<file path="src/rtl/shift_pipe.sv">
// Pipelined barrel shifter: one binary-weighted shift stage per shamt bit.
// Modes: 00 SLL, 01 SRL, 10 SRA, 11 ROR (or SRL when rotation is not built).
// Optional feature macro: SHIFT_PIPE_ROTATE_EN builds the rotate-right path.
// The valid/ready handshake stalls the whole pipe when the output is held.
module shift_pipe #(
  parameter int unsigned WIDTH = 8,
  parameter int unsigned SHW   = $clog2(WIDTH)
) (
  input  logic             clk,
  input  logic             rst_n,
  input  logic             in_valid,
  output logic             in_ready,
  input  logic [WIDTH-1:0] din,
  input  logic [SHW-1:0]   shamt,
  input  logic [1:0]       mode,
  output logic             out_valid,
  input  logic             out_ready,
  output logic [WIDTH-1:0] dout,
  output logic             zero
);

  localparam logic [1:0] ModeSll = 2'b00;
  localparam logic [1:0] ModeSrl = 2'b01;
  localparam logic [1:0] ModeSra = 2'b10;
  localparam logic [1:0] ModeRor = 2'b11;

  // One conditional shift by a fixed amount. SRA fills from the current MSB,
  // which is still the original sign because only right shifts precede it.
  function automatic logic [WIDTH-1:0] stage_shift(input logic [WIDTH-1:0] x,
                                                   input logic             en,
                                                   input logic [1:0]       md,
                                                   input int unsigned      amt);
    logic [WIDTH-1:0] r;
    r = x;
    if (en) begin
      unique case (md)
        ModeSll: r = x << amt;
        ModeSrl: r = x >> amt;
        ModeSra: r = $signed(x) >>> amt;
`ifdef SHIFT_PIPE_ROTATE_EN
        ModeRor: r = (x >> amt) | (x << (WIDTH - amt));
`else
        ModeRor: r = x >> amt;
`endif
      endcase
    end
    return r;
  endfunction

  // Per-stage combinational inputs (stage 0 reads the ports directly).
  logic [WIDTH-1:0] stg_x  [SHW];
  logic [SHW-1:0]   stg_sh [SHW];
  logic [1:0]       stg_md [SHW];
  logic [WIDTH-1:0] data_d [SHW];

  // Inter-stage registers; the last stage's data lives in dout_q.
  logic [WIDTH-1:0] data_q [SHW-1];
  logic [1:0]       mode_q [SHW-1];
  logic [SHW-1:0]   sh_q   [SHW-1];
  logic [SHW-1:0]   valid_q;
  logic [WIDTH-1:0] dout_q;
  logic             adv;

  // Remaining shamt bits are kept right-aligned, so bit 0 always selects the
  // current stage's shift.
  for (genvar k = 0; k < SHW; k++) begin : g_stage
    if (k == 0) begin : g_head
      assign stg_x[k]  = din;
      assign stg_sh[k] = shamt;
      assign stg_md[k] = mode;
    end else begin : g_body
      assign stg_x[k]  = data_q[k-1];
      assign stg_sh[k] = sh_q[k-1];
      assign stg_md[k] = mode_q[k-1];
    end
    assign data_d[k] = stage_shift(stg_x[k], stg_sh[k][0], stg_md[k], 32'd1 << k);
  end

  // Whole pipe moves together whenever the output slot is free or drained.
  assign adv       = !valid_q[SHW-1] || out_ready;
  assign in_ready  = adv;
  assign out_valid = valid_q[SHW-1];
  assign dout      = dout_q;
  assign zero      = valid_q[SHW-1] && (dout_q == '0);

  // Stage valid bits: a new op or a bubble enters stage 0 on every advance.
  always_ff @(posedge clk or negedge rst_n) begin
    if (!rst_n) begin
      valid_q <= '0;
    end else if (adv) begin
      valid_q <= {valid_q[SHW-2:0], in_valid};
    end
  end

  // Intermediate payload: no reset needed, qualified by valid_q.
  always_ff @(posedge clk) begin
    if (adv) begin
      for (int k = 0; k < SHW - 1; k++) begin
        data_q[k] <= data_d[k];
        mode_q[k] <= stg_md[k];
        sh_q[k]   <= stg_sh[k] >> 1;
      end
    end
  end

  // Output data register: reset so dout reads zero while in reset.
  always_ff @(posedge clk or negedge rst_n) begin
    if (!rst_n) begin
      dout_q <= '0;
    end else if (adv) begin
      dout_q <= data_d[SHW-1];
    end
  end

endmodule

</file>
<file path="config.mk">
export PLATFORM = ihp-sg13g2
export DESIGN_NAME = shift_pipe
export DESIGN_NICKNAME = d
export VERILOG_FILES = /design/src/rtl/shift_pipe.sv
export SDC_FILE = /design/constraint.sdc
export NUM_CORES = 1
export LEC_CHECK = 0
export ABC_CLOCK_PERIOD_IN_PS = 1100
export BUFFER_PORTS_ARGS = -buffer_cell sg13g2_buf_2
export CORE_MARGIN = 20
export CORE_UTILIZATION = 35
export DETAILED_ROUTE_END_ITERATION = 7
export SYNTH_ARGS = -nofsm -noshare
export SYNTH_HDL_FRONTEND = slang
export SYNTH_SLANG_ARGS = --single-unit
</file>
<file path="constraint.sdc">
create_clock -name clk -period 1.1 [get_ports clk]
set_input_delay 0.11 -clock clk [delete_from_list [all_inputs] [get_ports clk]]
set_output_delay 0.11 -clock clk [all_outputs]
set_load 0.01 [all_outputs]
</file>
<file path="ihp-sg13g2_excerpts/config.mk">
# Some lines of ihp-sg13g2/config.mk
# The design's config.mk overrides what is set with ?=.
export DONT_USE_CELLS += \
sg13g2_lgcp_1 \
sg13g2_sighold \
sg13g2_slgcp_1 \
sg13g2_dfrbp_2
export IO_PLACER_V ?= Metal2
export IO_PLACER_H ?= Metal3
export CORE_MARGIN ?= 17.5
export PLACE_DENSITY ?= 0.65
export MIN_ROUTING_LAYER    ?= Metal2
export MAX_ROUTING_LAYER    ?= Metal5
</file>
<file path="ihp-sg13g2_excerpts/tech.lef">
# Some lines of ihp-sg13g2/lef/sg13g2_tech.lef
LAYER Metal2
  TYPE ROUTING ;
  DIRECTION VERTICAL ;
  PITCH 0.48 ;
  WIDTH 0.20 ;
END Metal2
LAYER Metal3
  TYPE ROUTING ;
  DIRECTION HORIZONTAL ;
  PITCH 0.42 ;
  WIDTH 0.20 ;
END Metal3
LAYER Metal4
  TYPE ROUTING ;
  DIRECTION VERTICAL ;
  PITCH 0.48 ;
  WIDTH 0.20 ;
END Metal4
LAYER Metal5
  TYPE ROUTING ;
  DIRECTION HORIZONTAL ;
  PITCH 0.42 ;
  WIDTH 0.20 ;
END Metal5
# Some lines of ihp-sg13g2/lef/sg13g2_stdcell.lef
SITE CoreSite
  CLASS CORE ;
  SIZE 0.48 BY 3.78 ;
END CoreSite
</file>
<file path="ihp-sg13g2_excerpts/setRC.tcl">
# Some lines of ihp-sg13g2/setRC.tcl
# Resistance in kohm and capacitance in pF, per um of wire. Final timing uses extracted values instead.
set_layer_rc -layer Metal2 -resistance 2.53519E-03 -capacitance 1.69121E-04
set_layer_rc -layer Metal3 -resistance 1.54329E-03 -capacitance 1.82832E-04
set_layer_rc -layer Metal4 -resistance 6.31424E-04 -capacitance 1.66454E-04
set_layer_rc -layer Metal5 -resistance 6.84051E-04 -capacitance 8.57431E-05
set_wire_rc -signal -resistance 2.07259E-03 -capacitance 1.73072E-04
set_wire_rc -clock -resistance 2.48603E-03 -capacitance 1.44812E-04
</file>
<file path="ihp-sg13g2_excerpts/cells.lib">
/* Excerpt of the cell library that the flow read, with its values unchanged. Cells: for some kinds
   of gate, the type with the most total area after synthesis (run 1). Some cells of the worst setup
   path after layout (run 1) are included. Some of that path's arcs have their delay table, with
   only the index points near the path's slews and loads. The other tables are samples, cut to their
   first index points. Other cells, attributes and tables are omitted. */
/* ihp-sg13g2/lib/sg13g2_stdcell_typ_1p20V_25C.lib */
library (sg13g2_stdcell_typ_1p20V_25C) {
  delay_model : table_lookup;
  capacitive_load_unit (1,pf);
  leakage_power_unit : "1pW";
  time_unit : "1ns";
  voltage_unit : "1V";
  input_threshold_pct_fall : 50;
  input_threshold_pct_rise : 50;
  nom_temperature : 25;
  nom_voltage : 1.2;
  output_threshold_pct_fall : 50;
  output_threshold_pct_rise : 50;
  slew_lower_threshold_pct_fall : 20;
  slew_lower_threshold_pct_rise : 20;
  slew_upper_threshold_pct_fall : 80;
  slew_upper_threshold_pct_rise : 80;
  operating_conditions (sg13g2_stdcell_typ_1p20V_25C) {
    process : 1;
    temperature : 25;
    voltage : 1.2;
  }
  lu_table_template (TIMING_DELAY_7x7ds1) {
    variable_1 : input_net_transition;
    variable_2 : total_output_net_capacitance;
  }
  power_lut_template (passive_POWER_7x1ds1) {
    variable_1 : input_transition_time;
  }
  cell (sg13g2_and4_1) {
    area : 14.5152;
    pin (X) {
      direction : "output";
      function : "(A*B*C*D)";
      timing () {
        related_pin : "C";
        timing_sense : positive_unate;
        timing_type : combinational;
        cell_rise (TIMING_DELAY_7x7ds1) {
          index_1 ("0.0186, 0.0966, 0.174");
          index_2 ("0.001, 0.0234, 0.039");
          values ( \
            "0.135677, 0.218892, 0.264012", \
            "0.163985, 0.247489, 0.292928", \
            "0.185561, 0.270213, 0.315775" \
          );
        }
      }
    }
    pin (A) {
      direction : "input";
      capacitance : 0.00236977;
    }
    pin (B) {
      direction : "input";
      capacitance : 0.00249579;
    }
    pin (C) {
      direction : "input";
      capacitance : 0.00249119;
    }
    pin (D) {
      direction : "input";
      capacitance : 0.00249915;
    }
  }
  cell (sg13g2_buf_2) {
    area : 9.072;
    pin (X) {
      direction : "output";
      function : "A";
      timing () {
        related_pin : "A";
        timing_sense : positive_unate;
        timing_type : combinational;
        cell_rise (TIMING_DELAY_7x7ds1) {
          index_1 ("0.0186, 0.0966");
          index_2 ("0.001, 0.0468, 0.078");
          values ( \
            "0.0560683, 0.126202, 0.169967", \
            "0.0935084, 0.164723, 0.20844" \
          );
        }
      }
    }
    pin (A) {
      direction : "input";
      capacitance : 0.00261926;
    }
  }
  cell (sg13g2_dfrbpq_1) {
    area : 48.9888;
    cell_leakage_power : 510.516;
    pin (Q) {
      direction : "output";
      function : "IQ";
      timing () {
        related_pin : "CLK";
        timing_sense : non_unate;
        timing_type : rising_edge;
        cell_fall (TIMING_DELAY_7x7ds1) {
          index_1 ("0.0186, 0.0966, 0.174");
          index_2 ("0.001, 0.0234");
          values ( \
            "0.154285, 0.209118", \
            "0.191894, 0.246853", \
            "0.217177, 0.272107" \
          );
        }
      }
    }
    pin (CLK) {
      direction : "input";
      capacitance : 0.00276968;
      internal_power () {
        rise_power (passive_POWER_7x1ds1) {
          index_1 ("0.0186, 0.0966");
          values ( \
            "0.0110468, 0.0106605" \
          );
        }
      }
    }
    pin (D) {
      direction : "input";
      capacitance : 0.00141962;
    }
    pin (RESET_B) {
      direction : "input";
      capacitance : 0.00508666;
    }
    ff (IQ,IQN) {
      clear : "RESET_B'";
      clocked_on : "CLK";
      next_state : "D";
    }
  }
  cell (sg13g2_mux2_1) {
    area : 18.144;
    cell_leakage_power : 246.339;
    pin (X) {
      direction : "output";
      function : "(!S*A0)+(S*A1)";
    }
    pin (A0) {
      direction : "input";
      capacitance : 0.00278055;
    }
    pin (A1) {
      direction : "input";
      capacitance : 0.00288461;
    }
    pin (S) {
      direction : "input";
      capacitance : 0.00505031;
    }
  }
  cell (sg13g2_nand2_1) {
    area : 7.2576;
    cell_leakage_power : 81.2456;
    pin (Y) {
      direction : "output";
      function : "!(A*B)";
    }
    pin (A) {
      direction : "input";
      capacitance : 0.00288593;
    }
    pin (B) {
      direction : "input";
      capacitance : 0.00297812;
    }
  }
  cell (sg13g2_nor4_1) {
    area : 10.8864;
    pin (Y) {
      direction : "output";
      function : "!(A+B+C+D)";
      timing () {
        related_pin : "A";
        timing_sense : negative_unate;
        timing_type : combinational;
        cell_rise (TIMING_DELAY_7x7ds1) {
          index_1 ("0.0186, 0.0966");
          index_2 ("0.001, 0.0234");
          values ( \
            "0.11587, 0.382602", \
            "0.141161, 0.408673" \
          );
        }
      }
    }
    pin (A) {
      direction : "input";
      capacitance : 0.00298675;
    }
    pin (B) {
      direction : "input";
      capacitance : 0.003003;
    }
    pin (C) {
      direction : "input";
      capacitance : 0.00297233;
    }
    pin (D) {
      direction : "input";
      capacitance : 0.00283259;
    }
  }
  cell (sg13g2_o21ai_1) {
    area : 9.072;
    cell_leakage_power : 126.64;
    pin (Y) {
      direction : "output";
      function : "!((A1+A2)*B1)";
    }
    pin (A1) {
      direction : "input";
      capacitance : 0.00337155;
    }
    pin (A2) {
      direction : "input";
      capacitance : 0.0033406;
    }
    pin (B1) {
      direction : "input";
      capacitance : 0.00320963;
    }
  }
}
</file>
======== Word level (Yosys, flattened, before mapping) ========
Memory sizes are Yosys's and may differ from the RTL's.
Index checks and enable logic that the tools add are counted.
word-level totals
  bits in registers ....................... 11
  input bits .............................. 17
  bits in writable memories ............... 24
  output and inout bits ................... 11
  memories kept ........................... 3
memory list
  name    words  bits a word  read ports  clocked after memory_dff  wr ports  RTL line  text
  data_q  2      8            2           0                         2         57        logic [WIDTH-1:0] data_q [SHW-1];
  mode_q  2      2            2           0                         2         58        logic [1:0] mode_q [SHW-1];
  sh_q    2      2            2           0                         2         59        logic [SHW-1:0] sh_q [SHW-1];
operators by class
  reductions and logical operators ........ 10
  multiplexer cells ....................... 8
  eq/ne operators ......................... 9
operators by type and width
  cell                                                  count
  one-hot mux 8 bit (3 select lines)                    3
  two-way mux 8 bit                                     3
  equality test 2 bit (second input constant)           6
  zero test 8 bit                                       1
  equality test 2 x 1 -> 1 bit (second input constant)  3
  zero test 2 bit                                       3
  OR reduction 2 bit                                    3
  two-way mux 1 bit                                     2
  logical AND 1 bit                                     1
  zero test 1 bit                                       1
  logical OR 1 bit                                      1

======== Depth between registers and ports, before layout ========
Gate-level depths: netlist (run 1).
An unclocked memory read counts as a cell.
  word-level depth ........................ 5
  depth in mapped cells ................... 5
  depth with buffers taken out ............ 4

======== Least setup slack after synthesis (run 1) ========
OpenSTA, ideal clock, no wires.
  kind .................................... reg2reg
  start point ............................. memory mode_q[0][1]
  end point ............................... memory data_q[1][5] (netlist: data_q[0][13])
  setup time .............................. 0.130 ns
  period minus slack after synthesis ...... 0.816 ns
  stages on the path, launching flop included .. 4
  setup slack ............................. 0.284 ns
  data arrival time ....................... 0.686 ns
  cells stage by stage .................... dfrbpq_1 > nor2_1 > mux2_1 > o21ai_1
RTL lines
  what                RTL line
  start: declaration  58
  end: declaration    57

======== Worst setup path in the final report (run 1) ========
  start point ............................. register dout_q[6] (netlist: dout[6])
  end point ............................... output zero
between the ends
  cells in the longest elaborated chain, start to end .. 2
ends and longest elaborated chain
  what                      RTL line  text
  start: declaration        61        logic [WIDTH-1:0] dout_q;
  start signal: assignment  111       dout_q <= data_d[SHW-1];
  zero test 8 bit           84        assign zero = valid_q[SHW-1] && (dout_q == '0);
  logical AND 1 bit         84
  end: declaration          19        output logic zero
Every way passes these cells.

======== The excerpt's cells in the synthesized netlist (run 1) ========
instances and area
  cell                           count  area of all instances (sq um)
  dfrbpq_1                       34     1665.6
  mux2_1                         24     435.5
  o21ai_1                        31     281.2
  nand2_1                        22     159.7
  buf_2                          5      45.4
  and4_1                         1      14.5
  nor4_1                         1      10.9
  types not in the excerpt (18)  74     683.6
  total                          192    3296.3

======== Cell delays on the worst setup path of the routed design (run 1) ========
Loads are pin plus wire capacitance. Wire resistance can move a delay away from a plain table lookup.
launch
  kind .................................... reg2out
  clock arrival at the launching flip-flop .. 0.2204 ns
arcs
  cell      arc     transitions  input wire delay (ns)  slew at the input (ns)  fanout  load (pF)  cell delay (ns)  output arrival (ns)
  dfrbpq_1  CLK->Q  rise->fall   0.0000                 0.0388                  3       0.0129     0.1932           0.4135
  nor4_1    A->Y    fall->rise   0.0001                 0.0479                  1       0.0062     0.1873           0.6009
  and4_1    C->X    rise->rise   0.0001                 0.1611                  1       0.0035     0.1914           0.7924
  buf_2     A->X    rise->rise   0.0000                 0.0417                  1       0.0123     0.0845           0.8770
end of the path
  data arrival time ....................... 0.8771 ns
  required time ........................... 0.9900 ns
  setup slack ............................. 0.1129 ns

==> impl_metrics.yaml, run 1 <==
logic_synthesis:
  ys_seq_elements: 34
  syn_area_um2: 3300
  ys.flop_type: "dfrbpq_1"
  synth_top_cell_by_area: "dfrbpq_1"
  synth_top_area_share_pct: 50.5
  synth-seq-area-share_pct: 50.5
  synth_cell_types: 25
  ys_warn_count: 1
  avgSynthCellArea_um2: 17.2
  syn_inst: 192
  synth_area_leaders: "dfrbpq_1, mux2_1, o21ai_1"
min_path:
  hold_path_class: "primary input to flop"
  hold_path_depth: 3
  hp-start: "shamt[1]"
  holdPathEnd: "sh_q[0][0]$_DFFE_PP_"
finish:
  nets: 274
  num_antenna_cells: 0
  area_growth_pct: 18.9
  final_common_cell: "dfrbpq_1"
  drive_gt1_share_pct: 16.9
  final_cell_mix: "dfrbpq_1, o21ai_1, buf_2"
timing:
  hold_ws_ns: 0.0432
  max_freq_mhz: 1010
  setup_viol: 0
  fanout_violations: 0
  worst_pin_slew_ns: 0.310
  final_hold_viol_count: 0
  relSlewSlack_pct: 87.6
  grt_setup_unrepaired: "false"
  slew_viol_final: 0
  fin_crit_ns: 0.987
  finClkSkew_ns: 0.00445
  fin_setup_tns_ns: 0
  period_share_pct: 89.7
place:
  dp_hpwl_mm: 4.22
  port_buffers: 27
  place_congestion: 0.513
pwr:
  sw_frac_of_total_pct: 23.7
  internal_power_w: 0.00303
  peakVddDrop_mv: 4.03
  p_switching_w: 0.000942
  seqPwrFrac_pct: 60.6
  p_comb_share_pct: 24.0
  power_density_nw_per_um2: 1010
  clkPwrFrac_pct: 15.4
  cellLeakagePower_nw: 316
global_routing:
  grt_pass1_wl_mm: 9.07
  grt_max_degree: 9
  antenna_found_initial: 0
  first_global_vias: 1596
  grt_use_total_pct: 4.29
  overflow: 0
status:
  status: "finished clean"
job:
  cap_violations: 0
setup_path:
  r2r-start: "valid_q[2]$_DFFE_PN0P_"
  worstPathCellList: "nor4_1, and4_1, buf_2"
  r2r_end: "mode_q[0][3]$_DFFE_PP_"
  endpoint_kind: "output pin"
  critPathMaxFanout: 3
  regToRegSetupSlack_ns: 0.14
  max_stage_delay_ns: 0.19
  path_class: "flop to output pin"
  crit_path_start_kind: "flop"
  cp.required_ns: 0.99
  slowest_stage: "dfrbpq_1"
  crit_arrival_ns: 0.88
  reg2reg_depth: 4
detailed_routing:
  metal3_length_mm: 2.70
  vias: 1453
  drt_pass1_iterations: 4
  drc: 0
  via_per_inst: 5.57
  drt_iter0_drc: 58
  metal4_length_um: 43
  wl_mm: 5.44
  metal2_length_mm: 2.70
  antenna_left: 0
  wl_per_cell_um: 20.8
floorplan:
  placementRows: 24
  initial_utilization_pct: 37.7
  nWellTaps: 0
  die_w_um: 137
  ios: 28
  dieArea_um2: 18800
  core_um2: 8750
  fp.dieH_um: 137
clock_tree:
  clk_latency_ns: 0.22
  cts_root_buf: "buf_4"
  cts_hold_buf: 0
  htree_levels: 3
  numCtsBuffers: 9
  cts_sinks: 34
  cts_tree: "built"
  cts_buffer_depth: 2
  clk_pin_slew_ns: 0.04
## through the flow
stage | setup slack, ns | total power [W] | cells | util [%] | instance area, um2
final | 0.113 | 0.00398 | 261 | 44.8 | 3920
after global routing | 0.0231 | 0.00421 | 261 | 44.8 | 3920
after CTS | 0.0476 | 0.00402 | 261 | 44.7 | 3910
after detailed placement | 0.161 | 0.00338 | 245 | 42.8 | 3740
after global placement | 0.185 | 0.00337 | 245 | 42.8 | 3740
after floorplan | 0.284 | 0.00304 | 214 | - | 3460
## worst max-delay path by stage
stage	from	to	slack, ns	cells past startpoint
4_1_cts	valid_q[2]$_DFFE_PN0P_	in_ready	0.05	5
5_1_grt	valid_q[2]$_DFFE_PN0P_	in_ready	0.02	5
3_3_place_gp	valid_q[2]$_DFFE_PN0P_	data_q[0][2]$_DFFE_PP_	0.18	5
3_5_place_dp	valid_q[2]$_DFFE_PN0P_	data_q[0][2]$_DFFE_PP_	0.16	5
6_report	dout[6]$_DFFE_PN0P_	zero	0.11	3
2_1_floorplan	mode_q[0][1]$_DFFE_PP_	data_q[0][13]$_DFFE_PP_	0.28	3
## cell families after synthesis
kind of cell	count (synthesis)	synth area share, %
compound gates	46	13.5
buf+inv	26	5.61
flops	34	50.5
mux	24	13.2
other cells	1	0.220
simple gates	61	17.0
## power groups by stage
| stage | registers, W | clock network (W) | logic (W) |
|---|---|---|---|
| final | 0.00241 | 0.000613 | 0.000953 |
| after global routing | 0.00245 | 0.000693 | 0.00107 |
| after CTS | 0.00241 | 0.000641 | 0.000963 |
| after detailed placement | 0.00243 | 0 | 0.000956 |
| after global placement | 0.00242 | 0 | 0.000948 |
| after floorplan | 0.00240 | 0 | 0.000646 |
## repair_timing
| item | CTS | global route |
|---|---|---|
| setup buffers | 1 | 0 |
| setup endpoints to repair | 1 | 1 |
| gates resized for setup | 0 | 1 |
| hold endpoints to repair | 0 | 0 |
## synth_stat cells, types with 2 or more instances
cell type,n
nor2_1,4
nand2_1,22
buf_4,2
a22oi_1,11
nand2b_1,14
nand3b_1,3
or3_1,7
buf_1,3
o21ai_1,31
dfrbpq_1,34
a21o_1,2
buf_2,5
mux2_1,24
and2_1,4
inv_1,15
a21oi_1,2
## worst max-delay path: cells and delay by family (launching register included)
kind	cells	cell delay, ns
AND/OR/NAND/NOR	2	0.38
flip-flops	1	0.19
buffers and inverters	1	0.08
## final cells by class
cell class | count | area (um2)
Fill cell | 556 | 4830
Multi-Input combinational cell | 131 | 1440
Sequential cell | 34 | 1670
Clock buffer | 9 | 131
Inverter | 16 | 88.9
Timing Repair Buffer | 42 | 396
Clock inverter | 6 | 32.7
Tie cell | 23 | 167
## state kept, by name, indices dropped and copies added (netlist names)
name     count
data_q      16
dout         8
mode_q       4
sh_q         3
valid_q      3
## metal layers
layer	global-route usage, %	up-vias	share of wire [%]
Metal1	-	797	-
Metal2	9.52	646	50
Metal3	7.80	10	50
Metal4	0	0	0.79
Metal5	0	-	0
Power figures use the tool's default switching activity.
==> run 2, diff against run 1 <==
- ABC_AREA: default -> 1
==> run 2 against run 1 <==
Net effect:
- core utilization decreased by 2.7 points
- via count increased by 9.7%
- synthesized area increased by 6.9%
- critical endpoint is now mode_q[0][2]$_DFFE_PP_
- largest cell class unchanged
- highest routed layer unchanged
==> impl_metrics.yaml, run 2 <==
status:
  status: "finished clean"
timing:
  max_freq_mhz: 994
  setup_viol: 0
  finClkSkew_ns: 0.00534
  fin_crit_ns: 1.01
  period_share_pct: 91.5
  worst_pin_slew_ns: 0.213
  relSlewSlack_pct: 91.5
  final_hold_viol_count: 0
  hold_ws_ns: 0.0606
  setup_slack_ns: 0.0939
  fanout_violations: 0
  slew_viol_final: 0
detailed_routing:
  antenna_left: 0
  via_per_inst: 5.31
  drt_iter0_drc: 60
  wl_mm: 5.59
  metal3_length_mm: 2.65
  vias: 1594
  metal2_length_mm: 2.87
  metal4_length_um: 70
  drt_pass1_iterations: 4
  drc: 0
  wl_per_cell_um: 18.6
pwr:
  peakVddDrop_mv: 12.7
  power_density_nw_per_um2: 1030
  p_comb_share_pct: 24.3
  cellLeakagePower_nw: 355
  sw_frac_of_total_pct: 26.4
  seqPwrFrac_pct: 60.4
  p_switching_w: 0.00108
  internal_power_w: 0.00300
  clkPwrFrac_pct: 15.3
logic_synthesis:
  ys_seq_elements: 34
  avgSynthCellArea_um2: 15.3
  syn_inst: 230
  synth_top_area_share_pct: 47.3
  synth_cell_types: 22
  ys_warn_count: 1
  synth_area_leaders: "dfrbpq_1, a21oi_1, nand2_1"
  synth_top_cell_by_area: "dfrbpq_1"
  synth-seq-area-share_pct: 47.3
  syn_area_um2: 3520
  synth.most_common_cell: "nand2_1"
  ys.flop_type: "dfrbpq_1"
  netlist_top_cells_count: "nand2_1, a21oi_1, dfrbpq_1"
floorplan:
  ios: 28
  dieArea_um2: 19700
  placementRows: 25
  fp.dieH_um: 140
  initial_utilization_pct: 37.3
  die_w_um: 140
  nWellTaps: 0
  core_um2: 9430
place:
  place_area_um2: 3800
  place_ws_ns: 0.104
  port_buffers: 27
  placed_cells: 283
  dp_hpwl_mm: 4.41
  place_congestion: 0.501
job:
  cap_violations: 0
finish:
  final_core_util_pct: 42.1
  fillers: 618
  num_antenna_cells: 0
  drive_gt1_share_pct: 20.0
  nets: 313
  fin_cells: 300
  area_growth_pct: 12.8
  largest_register_ffs: 16
  final_area_um2: 3970
  final_cell_mix: "nand2_1, a21oi_1, dfrbpq_1"
  final_common_cell: "nand2_1"
  largest_register: "data_q"
min_path:
  hold_path_class: "primary input to flop"
setup_path:
  path_class: "flop to flop"
  cpMostUsedCell: "buf_1"
  worstPathCellList: "inv_4, nor2_2, buf_1, buf_1, buf_1, o21ai_1"
  critPathMaxFanout: 8
  regToRegSetupSlack_ns: 0.09
  crit_arrival_ns: 1.12
  crit_path_start_kind: "flop"
  endpoint_kind: "flop"
  cp.required_ns: 1.21
  slowest_stage: "dfrbpq_1"
  max_stage_delay_ns: 0.21
clock_tree:
  cts_root_buf: "buf_4"
  cts_tree: "built"
  numCtsBuffers: 9
  cts_buffer_depth: 2
  clk_latency_ns: 0.23
  clk_pin_slew_ns: 0.04
  htree_levels: 3
  cts_sinks: 34
global_routing:
  grt_pass1_wl_mm: 9.13
  grt_use_total_pct: 4.20
  grt_max_degree: 9
  first_global_vias: 1673
  antenna_found_initial: 0
  overflow: 0
-- run 2: cell count changes in the layout (fill, tap and decap cells not counted), sizes merged, moves of 2 or more --
cell,before,now
a21o,2,0
a22oi,11,7
nand2,22,47
o21ai,31,8
and2,4,0
mux2,24,1
nand3,0,16
or3,7,0
nand3b,3,0
nand2b,14,9
a21oi,2,43
inv,22,37
nor2,5,20
-- run 2: worst paths after layout --
path,start,to,cells after the start
worst max-delay path,valid_q[2]$_DFFE_PN0P_,mode_q[0][2]$_DFFE_PP_,6
worst min-delay path,in_valid,valid_q[0]$_DFFE_PN0P_,3
worst max register to register,valid_q[2]$_DFFE_PN0P_,mode_q[0][2]$_DFFE_PP_,6
worst min register to register,valid_q[1]$_DFFE_PN0P_,valid_q[2]$_DFFE_PN0P_,1
max in group asynchronous,rst_n,dout[0]$_DFFE_PN0P_,2
min in group asynchronous,rst_n,valid_q[2]$_DFFE_PN0P_,1
-- run 2: cell families after synthesis --
group	share of synthesized area, %
multiplexers	0.515
AND/OR/NAND/NOR	22.3
AO/OA/AOI/OAI	16.1
flip-flops	47.3
buffers and inverters	13.6
other	0.206
-- run 2: through the flow --
stage | power (W) | TNS, ns
final | 0.00408 | 0
after global routing | 0.00432 | -0.000195
after CTS | 0.00411 | 0
after detailed placement | 0.00348 | 0
after global placement | 0.00346 | 0
after floorplan | 0.00324 | 0
-- run 2: final cells by class --
type	count	area [um2]	area share [%]
flip-flops and latches	34	1670	41.9
multi-input cells	154	1370	34.5
repair buffers	43	410	10.3
inverters	31	198	4.98
tie cells	23	167	4.20
clock buffers	9	131	3.29
clock inverters	6	32.7	0.822
-- run 2: routing by layer --
| metal | track usage (%) | share of wire [%] | up-vias |
|---|---|---|---|
| Metal1 | - | - | 887 |
| Metal2 | 9.89 | 51 | 686 |
| Metal3 | 7.22 | 47 | 21 |
| Metal4 | 0 | 1.3 | 0 |
| Metal5 | 0 | 0 | - |
-- run 2: critical path, delay by kind of cell (launching register included) --
family,cells,cell delay [ns]
buffers and inverters,4,0.48
AO/OA/AOI/OAI,1,0.05
flip-flops,1,0.21
AND/OR/NAND/NOR,1,0.15
-- run 2: what timing repair did --
action                     in CTS  in global routing
hold endpoints to repair        0                  0
setup buffers                   0                  2
gates resized for setup         0                  0
setup endpoints to repair       0                  2
hold buffers                    0                  0
-- run 2: power by group through the flow --
stage / Combinational (W) / Sequential (W) / Clock, W
5_1_grt: 0.00112 / 0.00251 / 0.000690
6_report: 0.000992 / 0.00246 / 0.000625
4_1_cts: 0.000996 / 0.00247 / 0.000646
2_1_floorplan: 0.000784 / 0.00246 / 0
3_5_place_dp: 0.000991 / 0.00249 / 0
3_3_place_gp: 0.000983 / 0.00248 / 0
==> run 3, diff against run 2 <==
- CELL_PAD_IN_SITES_DETAIL_PLACEMENT: default -> 1
- CELL_PAD_IN_SITES_GLOBAL_PLACEMENT: default -> 1
- PLACE_DENSITY_LB_ADDON: default -> 0.1
==> run 3 against run 2 <==
Net effect:
- cell count grew 0.67%
- sequential power is essentially flat
- routed wire length grew 14%
- global-route usage grew 0.51 points
- register-to-register slack gained 0.05 ns
- via count shrank 0.25%
==> impl_metrics.yaml, run 3 (same netlist as run 2, synthesis figures left out) <==
floorplan:
  initial_utilization_pct: 37.3
  ios: 28
  fp.dieH_um: 140
  core_um2: 9430
  dieArea_um2: 19700
  die_w_um: 140
  placementRows: 25
  nWellTaps: 0
clock_tree:
  cts_buffer_depth: 2
  clk_latency_ns: 0.22
  cts_root_buf: "buf_4"
  ctsResizeCount: 0
  cts_sinks: 34
  clk_pin_slew_ns: 0.04
  cts_tree: "built"
  numCtsBuffers: 9
  postCtsSetupRepairBufs: 0
  htree_levels: 3
  cts_hold_buf: 0
pwr:
  cellLeakagePower_nw: 331
  power_density_nw_per_um2: 1030
  peakVddDrop_mv: 4.39
setup_path:
  r2r-start: "valid_q[2]$_DFFE_PN0P_"
  regToRegSetupSlack_ns: 0.14
  critPathMaxFanout: 7
  endpoint_kind: "output pin"
  max_stage_delay_ns: 0.21
  cp.required_ns: 0.99
  r2r_end: "data_q[0][7]$_DFFE_PP_"
  worstPathCellList: "inv_4, nor2_2, buf_8, inv_8, buf_1, buf_2"
  path_class: "flop to output pin"
  slowest_stage: "dfrbpq_1"
  crit_arrival_ns: 0.88
  reg2reg_depth: 8
  crit_path_start_kind: "flop"
timing:
  fin_crit_ns: 0.991
  max_freq_mhz: 1010
  setup_viol: 0
  period_share_pct: 90.1
  fanout_violations: 0
  relSlewSlack_pct: 91.4
  final_hold_viol_count: 0
  finClkSkew_ns: 0.00509
  grt_setup_unrepaired: "false"
  worst_pin_slew_ns: 0.216
  fin_setup_tns_ns: 0
  slew_viol_final: 0
status:
  status: "finished clean"
detailed_routing:
  drt_iter0_drc: 48
  vias: 1590
  wl_per_cell_um: 21.0
  antenna_left: 0
  drc: 0
  via_per_inst: 5.26
  wl_mm: 6.35
  drt_pass1_iterations: 4
finish:
  final_cell_mix: "nand2_1, a21oi_1, dfrbpq_1"
  largest_register: "data_q"
  largest_register_ffs: 16
  num_antenna_cells: 0
  nets: 315
  final_core_util_pct: 42.3
  final_common_cell: "nand2_1"
  area_growth_pct: 13.3
  drive_gt1_share_pct: 20.9
place:
  dp_hpwl_mm: 5.10
  port_buffers: 27
  place_congestion: 0.490
global_routing:
  overflow: 0
  grt_use_total_pct: 4.72
  first_global_vias: 1778
  antenna_found_initial: 0
  grt_pass1_wl_mm: 10.3
  grt_max_degree: 9
min_path:
  holdPathEnd: "sh_q[0][0]$_DFFE_PP_"
  hold_path_class: "primary input to flop"
  hp-start: "shamt[1]"
  hold_path_depth: 3
job:
  cap_violations: 0
==> run 3: power by group <==
part | internal [W] | switching (W) | total (W)
Sequential | 0.00224 | 0.000237 | 0.00248
Clock | 0.000316 | 0.000302 | 0.000618
Combinational | 0.000453 | 0.000564 | 0.00102
Total | 0.00301 | 0.00110 | 0.00411
==> run 3: metrics by stage <==
step / instances / total power, W / instance area [um2] / worst slack [ns] / hold WS [ns]
6_report: 302 / 0.00411 / 3990 / 0.109 / 0.0659
3_3_place_gp: 286 / 0.00353 / 3820 / 0.262 / 0.286
5_1_grt: 302 / 0.00436 / 3990 / 0.0116 / 0.0476
3_5_place_dp: 287 / 0.00354 / 3830 / 0.117 / 0.290
2_1_floorplan: 252 / 0.00324 / 3680 / 0.346 / 0.207
4_1_cts: 302 / 0.00417 / 3990 / 0.0726 / 0.0543
==> run 3: cell type report <==
class	count	area, um2
multi-input combinational	154	1370
inverter	31	198
clock inverter	6	32.7
tie	23	167
sequential	34	1670
timing repair buffer	45	430
clock buffer	9	131
fill	696	5440
==> run 3: metal layers <==
metal	track usage, %	wire length [um]	vias up
Metal4	0	39	0
Metal3	7.43	2800	8
Metal2	12.0	3510	687
Metal1	-	-	895
Metal5	0	0	-
==> run 3: critical path: cells and delay by family (launching register included) <==
family / cells / cell delay [ns]
buffers and inverters: 5 / 0.39
flip-flops: 1 / 0.21
AND/OR/NAND/NOR: 1 / 0.06
==> run 3: how the worst max path moves through the flow <==
stage	start	endpoint	slack, ns	cells past startpoint
2_1_floorplan	valid_q[2]$_DFFE_PN0P_	sh_q[0][1]$_DFFE_PP_	0.35	5
5_1_grt	valid_q[2]$_DFFE_PN0P_	data_q[0][7]$_DFFE_PP_	0.01	8
3_3_place_gp	valid_q[2]$_DFFE_PN0P_	dout[5]$_DFFE_PN0P_	0.26	8
4_1_cts	valid_q[2]$_DFFE_PN0P_	in_ready	0.07	6
3_5_place_dp	valid_q[2]$_DFFE_PN0P_	data_q[0][7]$_DFFE_PP_	0.12	8
6_report	valid_q[2]$_DFFE_PN0P_	in_ready	0.11	6
